$ cat config.mk
export PLATFORM = asap7
export DESIGN_NAME = quad_steer_multi
export DESIGN_NICKNAME = d
export VERILOG_FILES = /design/src/rtl/quad_steer_pkg.sv /design/src/rtl/quad_steer_chan.sv /design/src/rtl/quad_steer_multi.sv
export SDC_FILE = /design/constraint.sdc
export NUM_CORES = 1
export LEC_CHECK = 0
export BUFFER_PORTS_ARGS = -buffer_cell BUFx2_ASAP7_75t_R
export CORE_UTILIZATION = 55
export CORNER = BC
export DETAILED_ROUTE_END_ITERATION = 6
export PLACE_DENSITY = 0.76
export SETUP_SLACK_MARGIN = 40.0
export SYNTH_ARGS = -nofsm -noshare
export SYNTH_HDL_FRONTEND = slang
export SYNTH_SLANG_ARGS = --single-unit
$ cat constraint.sdc
# times in ps, capacitances in fF
create_clock -name CLK -period 670 [get_ports CLK]
set_clock_uncertainty 20 [all_clocks]
set_input_delay 134 -clock CLK [delete_from_list [all_inputs] [get_ports CLK]]
set_output_delay 134 -clock CLK [all_outputs]
set_load 5 [all_outputs]
$ cat src/rtl/quad_steer_pkg.sv
// Shared definitions for the quadrature steering encoder.
// Holds the per-channel state encoding, the acceleration ceiling and the
// Gray-code successor functions for each steering direction.
// AB is packed as {A, B}; only one bit changes per step.
package quad_steer_pkg;

  typedef enum logic [1:0] {
    IDLE  = 2'd0,
    RUN_R = 2'd1,
    RUN_L = 2'd2
  } steer_state_e;

  // Highest acceleration level (period = clkdiv >> level).
  localparam logic [1:0] MAX_LEVEL = 2'd2;

  // Right rotation: 00 -> 01 -> 11 -> 10 -> 00
  function automatic logic [1:0] gray_next_r(input logic [1:0] ab);
    case (ab)
      2'b00:   return 2'b01;
      2'b01:   return 2'b11;
      2'b11:   return 2'b10;
      default: return 2'b00;
    endcase
  endfunction

  // Left rotation: 00 -> 10 -> 11 -> 01 -> 00
  function automatic logic [1:0] gray_next_l(input logic [1:0] ab);
    case (ab)
      2'b00:   return 2'b10;
      2'b10:   return 2'b11;
      2'b11:   return 2'b01;
      default: return 2'b00;
    endcase
  endfunction

endpackage

$ cat src/rtl/quad_steer_chan.sv
// One steering channel: request decode, IDLE/RUN_R/RUN_L state machine,
// step-period prescaler, Gray phase register and optional hold-to-accelerate.
// Optional feature macro: QUAD_STEER_ACCEL_EN (period shrinks by halving after
// every ACCEL_STEPS consecutive same-direction steps, up to MAX_LEVEL).
// Ports:
//   CLK, reset    clock, asynchronous active-high reset
//   clkdiv        step period in CLK cycles, 0 = stalled
//   left, right   requests, active high (both or neither = idle)
//   steer         registered quadrature phase {A, B}
//   step          one-cycle pulse coinciding with a new phase
//   dir           direction of the last step, 1 = right
module quad_steer_chan
  import quad_steer_pkg::*;
#(
  parameter int DIV_W       = 16,
  parameter int ACCEL_STEPS = 8
) (
  input  logic             CLK,
  input  logic             reset,
  input  logic [DIV_W-1:0] clkdiv,
  input  logic             left,
  input  logic             right,
  output logic [1:0]       steer,
  output logic             step,
  output logic             dir
);

  if (ACCEL_STEPS < 1) begin : g_bad_accel
    $error("ACCEL_STEPS must be at least 1");
  end

  steer_state_e     state_p0, state_nxt;
  logic [DIV_W-1:0] pres_p0;
  logic [DIV_W-1:0] period;
  logic [1:0]       phase_p0;
  logic             step_p0;
  logic             dir_p0;
  logic             req_r, req_l;
  logic             run_hold;
  logic             fire;

  assign req_r = right & ~left;
  assign req_l = left & ~right;

  always_ff @(posedge CLK or posedge reset) begin
    if (reset) state_p0 <= IDLE;
    else       state_p0 <= state_nxt;
  end

  // The request alone selects the state, so IDLE->RUN, RUN->IDLE and a
  // direct reversal all fall out of the same decode.
  always_comb begin
    state_nxt = IDLE;
    if (req_r)      state_nxt = RUN_R;
    else if (req_l) state_nxt = RUN_L;
  end

  // Counting happens only while staying in the same run; any transition
  // (including reversal) restarts the prescaler from zero.
  assign run_hold = (state_p0 != IDLE) && (state_nxt == state_p0);
  assign fire     = run_hold && (period != '0) && (pres_p0 == period - 1'b1);

`ifdef QUAD_STEER_ACCEL_EN
  localparam int TALLY_W = $clog2(ACCEL_STEPS + 1);

  logic [1:0]         level_p0;
  logic [TALLY_W-1:0] tally_p0;
  logic [DIV_W-1:0]   shifted;

  assign shifted = clkdiv >> level_p0;
  // A small nonzero clkdiv must not shift down to a stall.
  assign period  = ((clkdiv != '0) && (shifted == '0)) ? DIV_W'(1) : shifted;

  always_ff @(posedge CLK or posedge reset) begin
    if (reset) begin
      level_p0 <= 2'd0;
      tally_p0 <= '0;
    end else if (!run_hold) begin
      level_p0 <= 2'd0;
      tally_p0 <= '0;
    end else if (fire) begin
      if (tally_p0 == TALLY_W'(ACCEL_STEPS - 1)) begin
        tally_p0 <= '0;
        if (level_p0 < MAX_LEVEL) level_p0 <= level_p0 + 2'd1;
      end else begin
        tally_p0 <= tally_p0 + 1'b1;
      end
    end
  end
`else
  assign period = clkdiv;
`endif

  // ---- stage p0: prescaler, phase and strobe registers ----
  always_ff @(posedge CLK or posedge reset) begin
    if (reset) begin
      pres_p0  <= '0;
      phase_p0 <= 2'b00;
      step_p0  <= 1'b0;
      dir_p0   <= 1'b0;
    end else begin
      step_p0 <= fire;
      if (!run_hold || fire || (period == '0)) pres_p0 <= '0;
      else                                     pres_p0 <= pres_p0 + 1'b1;
      if (fire) begin
        phase_p0 <= (state_p0 == RUN_R) ? gray_next_r(phase_p0) : gray_next_l(phase_p0);
        dir_p0   <= (state_p0 == RUN_R);
      end
    end
  end

  assign steer = phase_p0;
  assign step  = step_p0;
  assign dir   = dir_p0;

endmodule

$ cat src/rtl/quad_steer_multi.sv
// Multi-channel joystick-to-quadrature steering encoder. Each channel turns
// its left/right request into a 2-bit Gray stream at a shared step period.
// Optional feature macro: QUAD_STEER_ACCEL_EN (hold-to-accelerate ramp).
// Ports:
//   CLK, reset    clock, asynchronous active-high reset
//   clkdiv        step period in CLK cycles, shared, 0 = stalled
//   left, right   per-channel requests, active high
//   steer         channel i: steer[2i+1] = A, steer[2i] = B
//   step          per-channel one-cycle step pulse
//   dir           per-channel last step direction, 1 = right
module quad_steer_multi
  import quad_steer_pkg::*;
#(
  parameter int CHANNELS    = 2,
  parameter int DIV_W       = 16,
  parameter int ACCEL_STEPS = 8
) (
  input  logic                  CLK,
  input  logic                  reset,
  input  logic [DIV_W-1:0]      clkdiv,
  input  logic [CHANNELS-1:0]   left,
  input  logic [CHANNELS-1:0]   right,
  output logic [2*CHANNELS-1:0] steer,
  output logic [CHANNELS-1:0]   step,
  output logic [CHANNELS-1:0]   dir
);

  if ((CHANNELS < 1) || (CHANNELS > 4)) begin : g_bad_channels
    $error("CHANNELS must be in 1..4");
  end

  for (genvar i = 0; i < CHANNELS; i++) begin : g_chan
    quad_steer_chan #(
      .DIV_W      (DIV_W),
      .ACCEL_STEPS(ACCEL_STEPS)
    ) u_chan (
      .CLK   (CLK),
      .reset (reset),
      .clkdiv(clkdiv),
      .left  (left[i]),
      .right (right[i]),
      .steer (steer[2*i +: 2]),
      .step  (step[i]),
      .dir   (dir[i])
    );
  end

endmodule

# After elaboration in Yosys (flattened, before gate mapping)
# Index checks and enable logic that the tools add are counted.
# word_totals
word_cells	63
ff_bits	44
in_bits	22
romBits	0
mem_count	0
latchBits	0
mem_bits_rw	0
# op_classes
magnitude_cmp	0
addsub	3
eq_ne	12
n_mul	0
n_reduce_logical	18
div_mod_pow	0
n_mux	12
n_shift	0
bitwise	8
# ops
operator	count
adder 16 x 1 -> 16 bit (second input constant)	2
== test 16 bit	2
2-to-1 mux 16 bit	2
case mux 2 bit (3 select lines)	4
zero test 16 bit	1
nonzero test 16 bit	1
subtractor 16 x 1 -> 16 bit (second input constant)	1
2-to-1 mux 2 bit	6
== test 2 x 1 -> 1 bit (second input constant)	4
== test 2 bit (second input constant)	4
logical AND 1 bit	6
bitwise AND 1 bit	4
== test 2 bit	2
zero test 2 bit	2
logical OR 1 bit	4
NOT 1 bit	4
nonzero test 2 bit	2
zero test 1 bit	2

# Depth between registers and ports, before layout
# Gate-level depths: netlist of run 1.
# logic_depth
ltp_word	11
depth_mapped	11

# Modules after synthesis
# From an unflattened synthesis of run 1, not the netlist that was laid out.
# hier_totals
hier_cells	384
area_unflattened_um2	53.917
# modules_own_cells
module	n_inst	cells_each	area_each_um2	seq_area_each_um2
quad_steer_chan (g_chan[1].u_chan)	1	189	27.119	8.340
quad_steer_chan (g_chan[0].u_chan)	1	195	26.798	8.340

# Least setup slack after synthesis of run 1
# No wires, ideal clock.
# synth_timing
kind	input to register
startpoint	input clkdiv[2]
endpoint	register g_chan[1].u_chan.pres_p0[12]
setup_slack_ps	273.7
t_arrival_ps	361.4
required_time_ps	635.1
path_stages	11
n_path_buf	4
cell_sequence	BUFx3 OR5x1 BUFx6f BUFx12f OR4x1 AO21x1 OA211x2 AND5x2 NAND2x2 BUFx6f AND4x2
# synth_between
elab_chain_len	6
word_cells_on_any_way	9
cone_classes	1 x add/sub; 1 x eq/ne; 1 x mux; 6 x reduce/logical
# synth_lines
item	line_no	source
start, declared	quad_steer_multi.sv:20	input logic [DIV_W-1:0] clkdiv,
subtractor 16 x 1 -> 16 bit or nonzero test 16 bit (tied branches)	quad_steer_chan.sv:61	assign fire = run_hold && (period != '0) && (pres_p0 == period - 1'b1);
== test 16 bit or logical AND 1 bit (tied branches)	quad_steer_chan.sv:61	
logical AND 1 bit	quad_steer_chan.sv:61	
logical OR 1 bit	quad_steer_chan.sv:103	if (!run_hold || fire || (period == '0)) pres_p0 <= '0;
logical OR 1 bit *	quad_steer_chan.sv:103	
2-to-1 mux 16 bit *	quad_steer_chan.sv:103	
end signal, assigned	quad_steer_chan.sv:104	else pres_p0 <= pres_p0 + 1'b1;
end, declared	quad_steer_chan.sv:33	logic [DIV_W-1:0] pres_p0;
# Mark *: on every way between the ends. The rest lies on a longest branch, timed or not.
# A chain may end at the register's enable or synchronous reset.

# Worst setup path in the final report of run 1
# layout_timing
startpoint	input clkdiv[0]
endpoint	register g_chan[0].u_chan.pres_p0[12]
# layout_between
elab_chain_len	6
word_cells_on_any_way	9
cone_classes	1 x add/sub; 1 x eq/ne; 1 x mux; 6 x reduce/logical
# layout_lines
item	line_no
subtractor 16 x 1 -> 16 bit or nonzero test 16 bit (tied branches)	quad_steer_chan.sv:61
== test 16 bit or logical AND 1 bit (tied branches)	quad_steer_chan.sv:61
logical AND 1 bit	quad_steer_chan.sv:61
logical OR 1 bit	quad_steer_chan.sv:103
logical OR 1 bit *	quad_steer_chan.sv:103
2-to-1 mux 16 bit *	quad_steer_chan.sv:103
end signal, assigned	quad_steer_chan.sv:104
end, declared	quad_steer_chan.sv:33
# Marked as above.

==> flow_summary.json, run 1 <==
{
  "placed_cells": 458,
  "drv_cap": 0,
  "rsz0062_at_grt": "no",
  "postCtsSetupBuffers": 0,
  "hold_path_class": "reg -> reg",
  "die_w_um": 11.40,
  "htree_levels": 2,
  "via_per_inst": 6.850,
  "netlist_area_um2": 48.58,
  "fin_crit_ps": 420.6,
  "grt_max_degree": 45,
  "grt_usage_pct": 8.106,
  "p_total_mw": 0.1391,
  "outcome": "finished, final reports clean",
  "cts.sinks": 44,
  "drv_slew": 0,
  "syn_to_final_growth_pct": 9.243,
  "cts_buffers": 5,
  "first_pass_iters": 4,
  "initial_core_util_pct": 56.65,
  "p_leak_nw": 27.65,
  "synth_common_cells": "DFFASRHQNx1 (44), INVx1 (29), OR3x1 (26), XNOR2x2 (26)",
  "port_buffers": 29,
  "drt_wl_total_um": 808,
  "clock_latency_ps": 40,
  "pin_count": 30,
  "slew_headroom_pct": 67.76,
  "n_antenna_cell": 0,
  "routed-via-count": 3192,
  "cp_max_fo": 16,
  "place_area_um2": 52.39,
  "yosys.cell_count.top_type": "DFFASRHQNx1",
  "ys_seq_elements": 44,
  "dieArea_um2": 129.9,
  "max-vdd-ir-drop_mv": 0.7855,
  "fmax_mhz": 2378,
  "period_share_pct": 62.77,
  "avgSynthCellArea_um2": 0.1433,
  "cp.required_ps": 677,
  "setup_violations": 0,
  "syn_inst": 339,
  "die_h_um": 11.40,
  "power_density_nw_per_um2": 2621,
  "critPathCaptureType": "flop",
  "antenna_left": 0,
  "yosys.area.top_type_share_pct": 34.33,
  "ctsResizeCount": 0,
  "routedWlPerCell_um": 1.734,
  "finalHoldViolCount": 0,
  "fin_area_um2": 53.07,
  "nets": 419,
  "ys_warn_count": 1,
  "fin_hold_ws_ps": 28.41,
  "cts.hold.buffers_added": 0,
  "route.detailed.drc": 0,
  "layout-drive-gt1-share_pct": 35.43,
  "grt_overflow_total": 0,
  "gp_congestion": 0.5417,
  "seq_area_frac_synth_pct": 34.33,
  "synth.area.top_cells": "DFFASRHQNx1 (34%), XNOR2x2 (8.6%), XOR2x2 (6.3%)",
  "grt_pass1_vias": 3075,
  "drt_iter0_drc": 105,
  "clkTransAtPathRegs_ps": 29,
  "fin_cells": 466,
  "dp_hpwl_um": 617.9,
  "core_area_um2": 85.76,
  "yosys.area.top_type": "DFFASRHQNx1",
  "cts_buffer_depth": 2,
  "synth_ff_type": "DFFASRHQNx1",
  "critPathLaunchType": "input pin",
  "worstPathArrival_ps": 427,
  "tns_ps": 0,
  "synth_cell_types": 41,
  "crit_type": "in -> reg",
  "fp-row-count": 34,
  "grt_pass1_wl_um": 1362,
  "async_flop_share_pct": 100.0,
  "worst_pin_slew_ps": 103.2,
  "cts_tree": "built",
  "root_buffer": "BUFx2"
}
stage by stage:
stage	worst slack [ps]	util (%)
2_1_floorplan	273.7	-
3_3_place_gp	216.4	61.08
3_5_place_dp	211.4	61.08
4_1_cts	254.8	61.88
5_1_grt	245.2	61.88
6_report	249.4	61.88
critical path, cell delays in order:
cell     delay, ps
BUFx2           20
OR5x1           72
NOR3x1          54
XNOR2x2         35
AND5x1          22
NAND3x1         15
OA21x2          39
AND3x2          27
power breakdown:
part / internal [mW] / switching (mW) / leakage, nW / total [mW]
clock: 0.0206 / 0.0306 / 0.457 / 0.0512
combinational: 0.0140 / 0.0177 / 22.8 / 0.0317
sequential: 0.0552 / 0.000900 / 4.42 / 0.0561
routing by layer:
layer | GRT usage, % | part of all wire [%] | vias to the layer above | routed length, um
M7 | 0 | 0 | - | 0
M3 | 17.68 | 53 | 139 | 429
M2 | 17.35 | 37 | 1792 | 297
M4 | 2.332 | 8.2 | 13 | 66
M5 | 1.854 | 1.9 | 0 | 15
M1 | - | - | 1248 | -
M6 | 0 | 0 | 0 | 0
registers in the layout (all words and copies together) (netlist names):
name	flops
g_chan.u_chan.state_p0	4
g_chan.u_chan.steer	4
g_chan.u_chan.step	2
g_chan.u_chan.dir	2
g_chan.u_chan.pres_p0	32
final cells by class:
type | count | area (um^2)
Timing Repair Buffer | 30 | 2.202
Multi-Input combinational cell | 242 | 28.27
Sequential cell | 44 | 16.68
Tap cell | 68 | 1.983
Tie cell | 44 | 1.925
Inverter | 30 | 1.327
Clock buffer | 8 | 0.6853
Fill cell | 475 | 32.69
layout by cell type (no fill, tap or decap), drive strengths merged:
cell type and n:
NOR2 10, OR4 13, OR2 9, OA21 6, AO32 1, NOR3 3, AND5 4, AO21 9
XNOR2 27, AND3 22, OR5 6, AO31 1, AO22 1, OA31 2, XOR2 19, OA211 7
DFFASRHQN 44, AOI21 3, AND2 14, AND4 18, AOI22 5, INV 30, NAND2 17, TIEHI 44
OAI21 15, NAND3 3, OR3 27, BUF 38
worst paths after layout:
kind | startpoint | endpoint | slack, ps | cells past startpoint
setup / recovery | clkdiv[0] | g_chan[0].u_chan.pres_p0[12]$_DFF_PP0_ | 249 | 8
hold / removal | g_chan[0].u_chan.dir$_DFFE_PP0P_ | g_chan[0].u_chan.dir$_DFFE_PP0P_ | 28 | 2
setup reg to reg | g_chan[1].u_chan.pres_p0[0]$_DFF_PP0_ | g_chan[1].u_chan.pres_p0[15]$_DFF_PP0_ | 341 | 7
hold reg to reg | g_chan[0].u_chan.dir$_DFFE_PP0P_ | g_chan[0].u_chan.dir$_DFFE_PP0P_ | 28 | 2
max in group asynchronous | reset | g_chan[1].u_chan.pres_p0[3]$_DFF_PP0_ | 502 | 3
min in group asynchronous | reset | g_chan[0].u_chan.state_p0[1]$_DFF_PP0_ | 99 | 3
cell families after synthesis:
logic type / count (synthesis) / share of synthesized area, %
flip-flops: 44 / 34.33
AO/OA/AOI/OAI: 50 / 12.27
other: 1 / 0.09004
XOR/XNOR: 46 / 15.22
AND/OR/NAND/NOR: 146 / 30.70
buffers and inverters: 52 / 7.383
(Power assumes the default switching activity.)
==> run 2, diff against run 1 <==
clock period = 390 ps   (was 670 ps; I/O delays follow)
==> flow_summary.json, run 2 (synthesized netlist as in run 1, its figures left out) <==
{
  "outcome": "finished, final reports clean",
  "reg2reg_from": "g_chan[1].u_chan.pres_p0[0]$_DFF_PP0_",
  "pin_count": 30,
  "top_register": "g_chan.u_chan.pres_p0",
  "first_pass_iters": 3,
  "cts_buffers": 5,
  "p_sw_share_pct": 35.57,
  "die_h_um": 11.40,
  "cts.hold.buffers_added": 0,
  "antenna_left": 0,
  "postCtsSetupBuffers": 0,
  "p_clk_share_pct": 37.1,
  "dp_hpwl_um": 620.4,
  "grt_overflow_total": 0,
  "layout-drive-gt1-share_pct": 36.23,
  "critPathCaptureType": "flop",
  "power_density_nw_per_um2": 4503,
  "p_leak_nw": 28.12,
  "pre_cts_slack_ps": 16.76,
  "routedWlPerCell_um": 1.718,
  "core_area_um2": 85.76,
  "largest_reg_flops": 32,
  "fp-row-count": 34,
  "gp_congestion": 0.5487,
  "wl_m4_um": 70,
  "hold_path_end": "g_chan[1].u_chan.state_p0[1]$_DFF_PP0_",
  "period_share_pct": 85.87,
  "drv_slew": 0,
  "crit_type": "in -> reg",
  "fin_cells": 471,
  "fin_crit_ps": 334.9,
  "intPower_mw": 0.1552,
  "fin_hold_ws_ps": 21.33,
  "min_path_cells": 2,
  "r2r_end": "g_chan[1].u_chan.pres_p0[15]$_DFF_PP0_",
  "nets": 424,
  "placed_cells": 463,
  "cp_max_fo": 16,
  "grt_max_degree": 24,
  "slew_headroom_pct": 55.29,
  "max-vdd-ir-drop_mv": 1.448,
  "drv_cap": 0,
  "cp.required_ps": 397,
  "hold_start": "right[1]",
  "setup_violations": 0,
  "drt_iter0_drc": 70,
  "clock_latency_ps": 41,
  "cts_tree": "built",
  "reg2reg_slack_ps": 57,
  "clkTransAtPathRegs_ps": 28,
  "worstPathArrival_ps": 342,
  "fmax_mhz": 2986,
  "grt_pass1_vias": 3046,
  "drt_wl_total_um": 809,
  "worst_pin_slew_ps": 143.1,
  "n_antenna_cell": 0,
  "syn_to_final_growth_pct": 10.14,
  "ctsResizeCount": 0,
  "root_buffer": "BUFx2",
  "cts_buffer_depth": 2,
  "grt_pass1_wl_um": 1365,
  "cts.sinks": 44,
  "rsz0062_at_grt": "no",
  "reg2reg_depth": 7,
  "routed-via-count": 3208,
  "via_per_inst": 6.811,
  "final_cell_mix": "DFFASRHQNx1 (44), TIEHIx1 (44), BUFx2 (36)",
  "dieArea_um2": 129.9,
  "seq_power_share_pct": 40.0,
  "dr_wl_m3_um": 430,
  "die_w_um": 11.40,
  "grt_usage_pct": 8.124,
  "critPathLaunchType": "input pin",
  "layout_setup_ws_ps": 55.12,
  "port_buffers": 29,
  "hold_path_class": "in -> reg",
  "p_comb_share_pct": 22.9,
  "finalHoldViolCount": 0,
  "htree_levels": 2,
  "power.net_switching_mw": 0.08571,
  "wl_m2_um": 293,
  "initial_core_util_pct": 56.65,
  "route.detailed.drc": 0,
  "p_total_mw": 0.2409,
  "tns_ps": 0
}
[run 2: how the worst max path moves through the flow]
stage                                             endpoint  cells past startpoint       from  slack, ps
detailed placement   g_chan[1].u_chan.pres_p0[4]$_DFF_PP0_                      9  clkdiv[2]         17
CTS                  g_chan[1].u_chan.pres_p0[4]$_DFF_PP0_                      9  clkdiv[2]         59
floorplan           g_chan[1].u_chan.pres_p0[12]$_DFF_PP0_                     11  clkdiv[2]         50
global placement     g_chan[1].u_chan.pres_p0[3]$_DFF_PP0_                      9  clkdiv[2]         20
global route         g_chan[1].u_chan.pres_p0[4]$_DFF_PP0_                      9  clkdiv[2]         50
finish               g_chan[1].u_chan.pres_p0[7]$_DFF_PP0_                      9  clkdiv[2]         55
[run 2: power groups by stage]
stage / sequential [mW] / combinational [mW] / clock [mW]
6_report: 0.0964 / 0.0552 / 0.0893
5_1_grt: 0.0965 / 0.0579 / 0.0951
4_1_cts: 0.0964 / 0.0551 / 0.0902
3_5_place_dp: 0.0996 / 0.0550 / 0
3_3_place_gp: 0.0996 / 0.0546 / 0
2_1_floorplan: 0.0986 / 0.0477 / 0
[run 2: cell type report]
type | count | area (um^2)
tie | 44 | 1.925
inverter | 30 | 1.327
multi-input combinational | 242 | 28.27
tap | 68 | 1.983
timing repair buffer | 35 | 2.639
sequential | 44 | 16.68
clock buffer | 8 | 0.6853
fill | 468 | 32.25
[run 2: per-stage QoR]
stage / area, um^2 / utilization, %
floorplan: 50.46 / -
global placement: 52.82 / 61.59
detailed placement: 52.82 / 61.59
CTS: 53.51 / 62.39
global route: 53.51 / 62.39
finish: 53.51 / 62.39
[run 2: layer usage]
metal / up-vias / share of wire, % / global-route usage (%)
M1: 1258 / - / -
M2: 1810 / 36 / 17.63
M3: 127 / 53 / 17.66
M4: 13 / 8.7 / 2.363
M5: 0 / 1.7 / 1.656
M6: 0 / 0 / 0
M7: - / 0 / 0
[run 2: worst max-delay path, cell delays in order]
cell	delay [ps]
BUFx2	18
OR5x1	60
BUFx3	29
OR4x1	27
AO21x1	15
OA211x2	27
AND5x2	22
NAND2x2	26
AND4x2	31
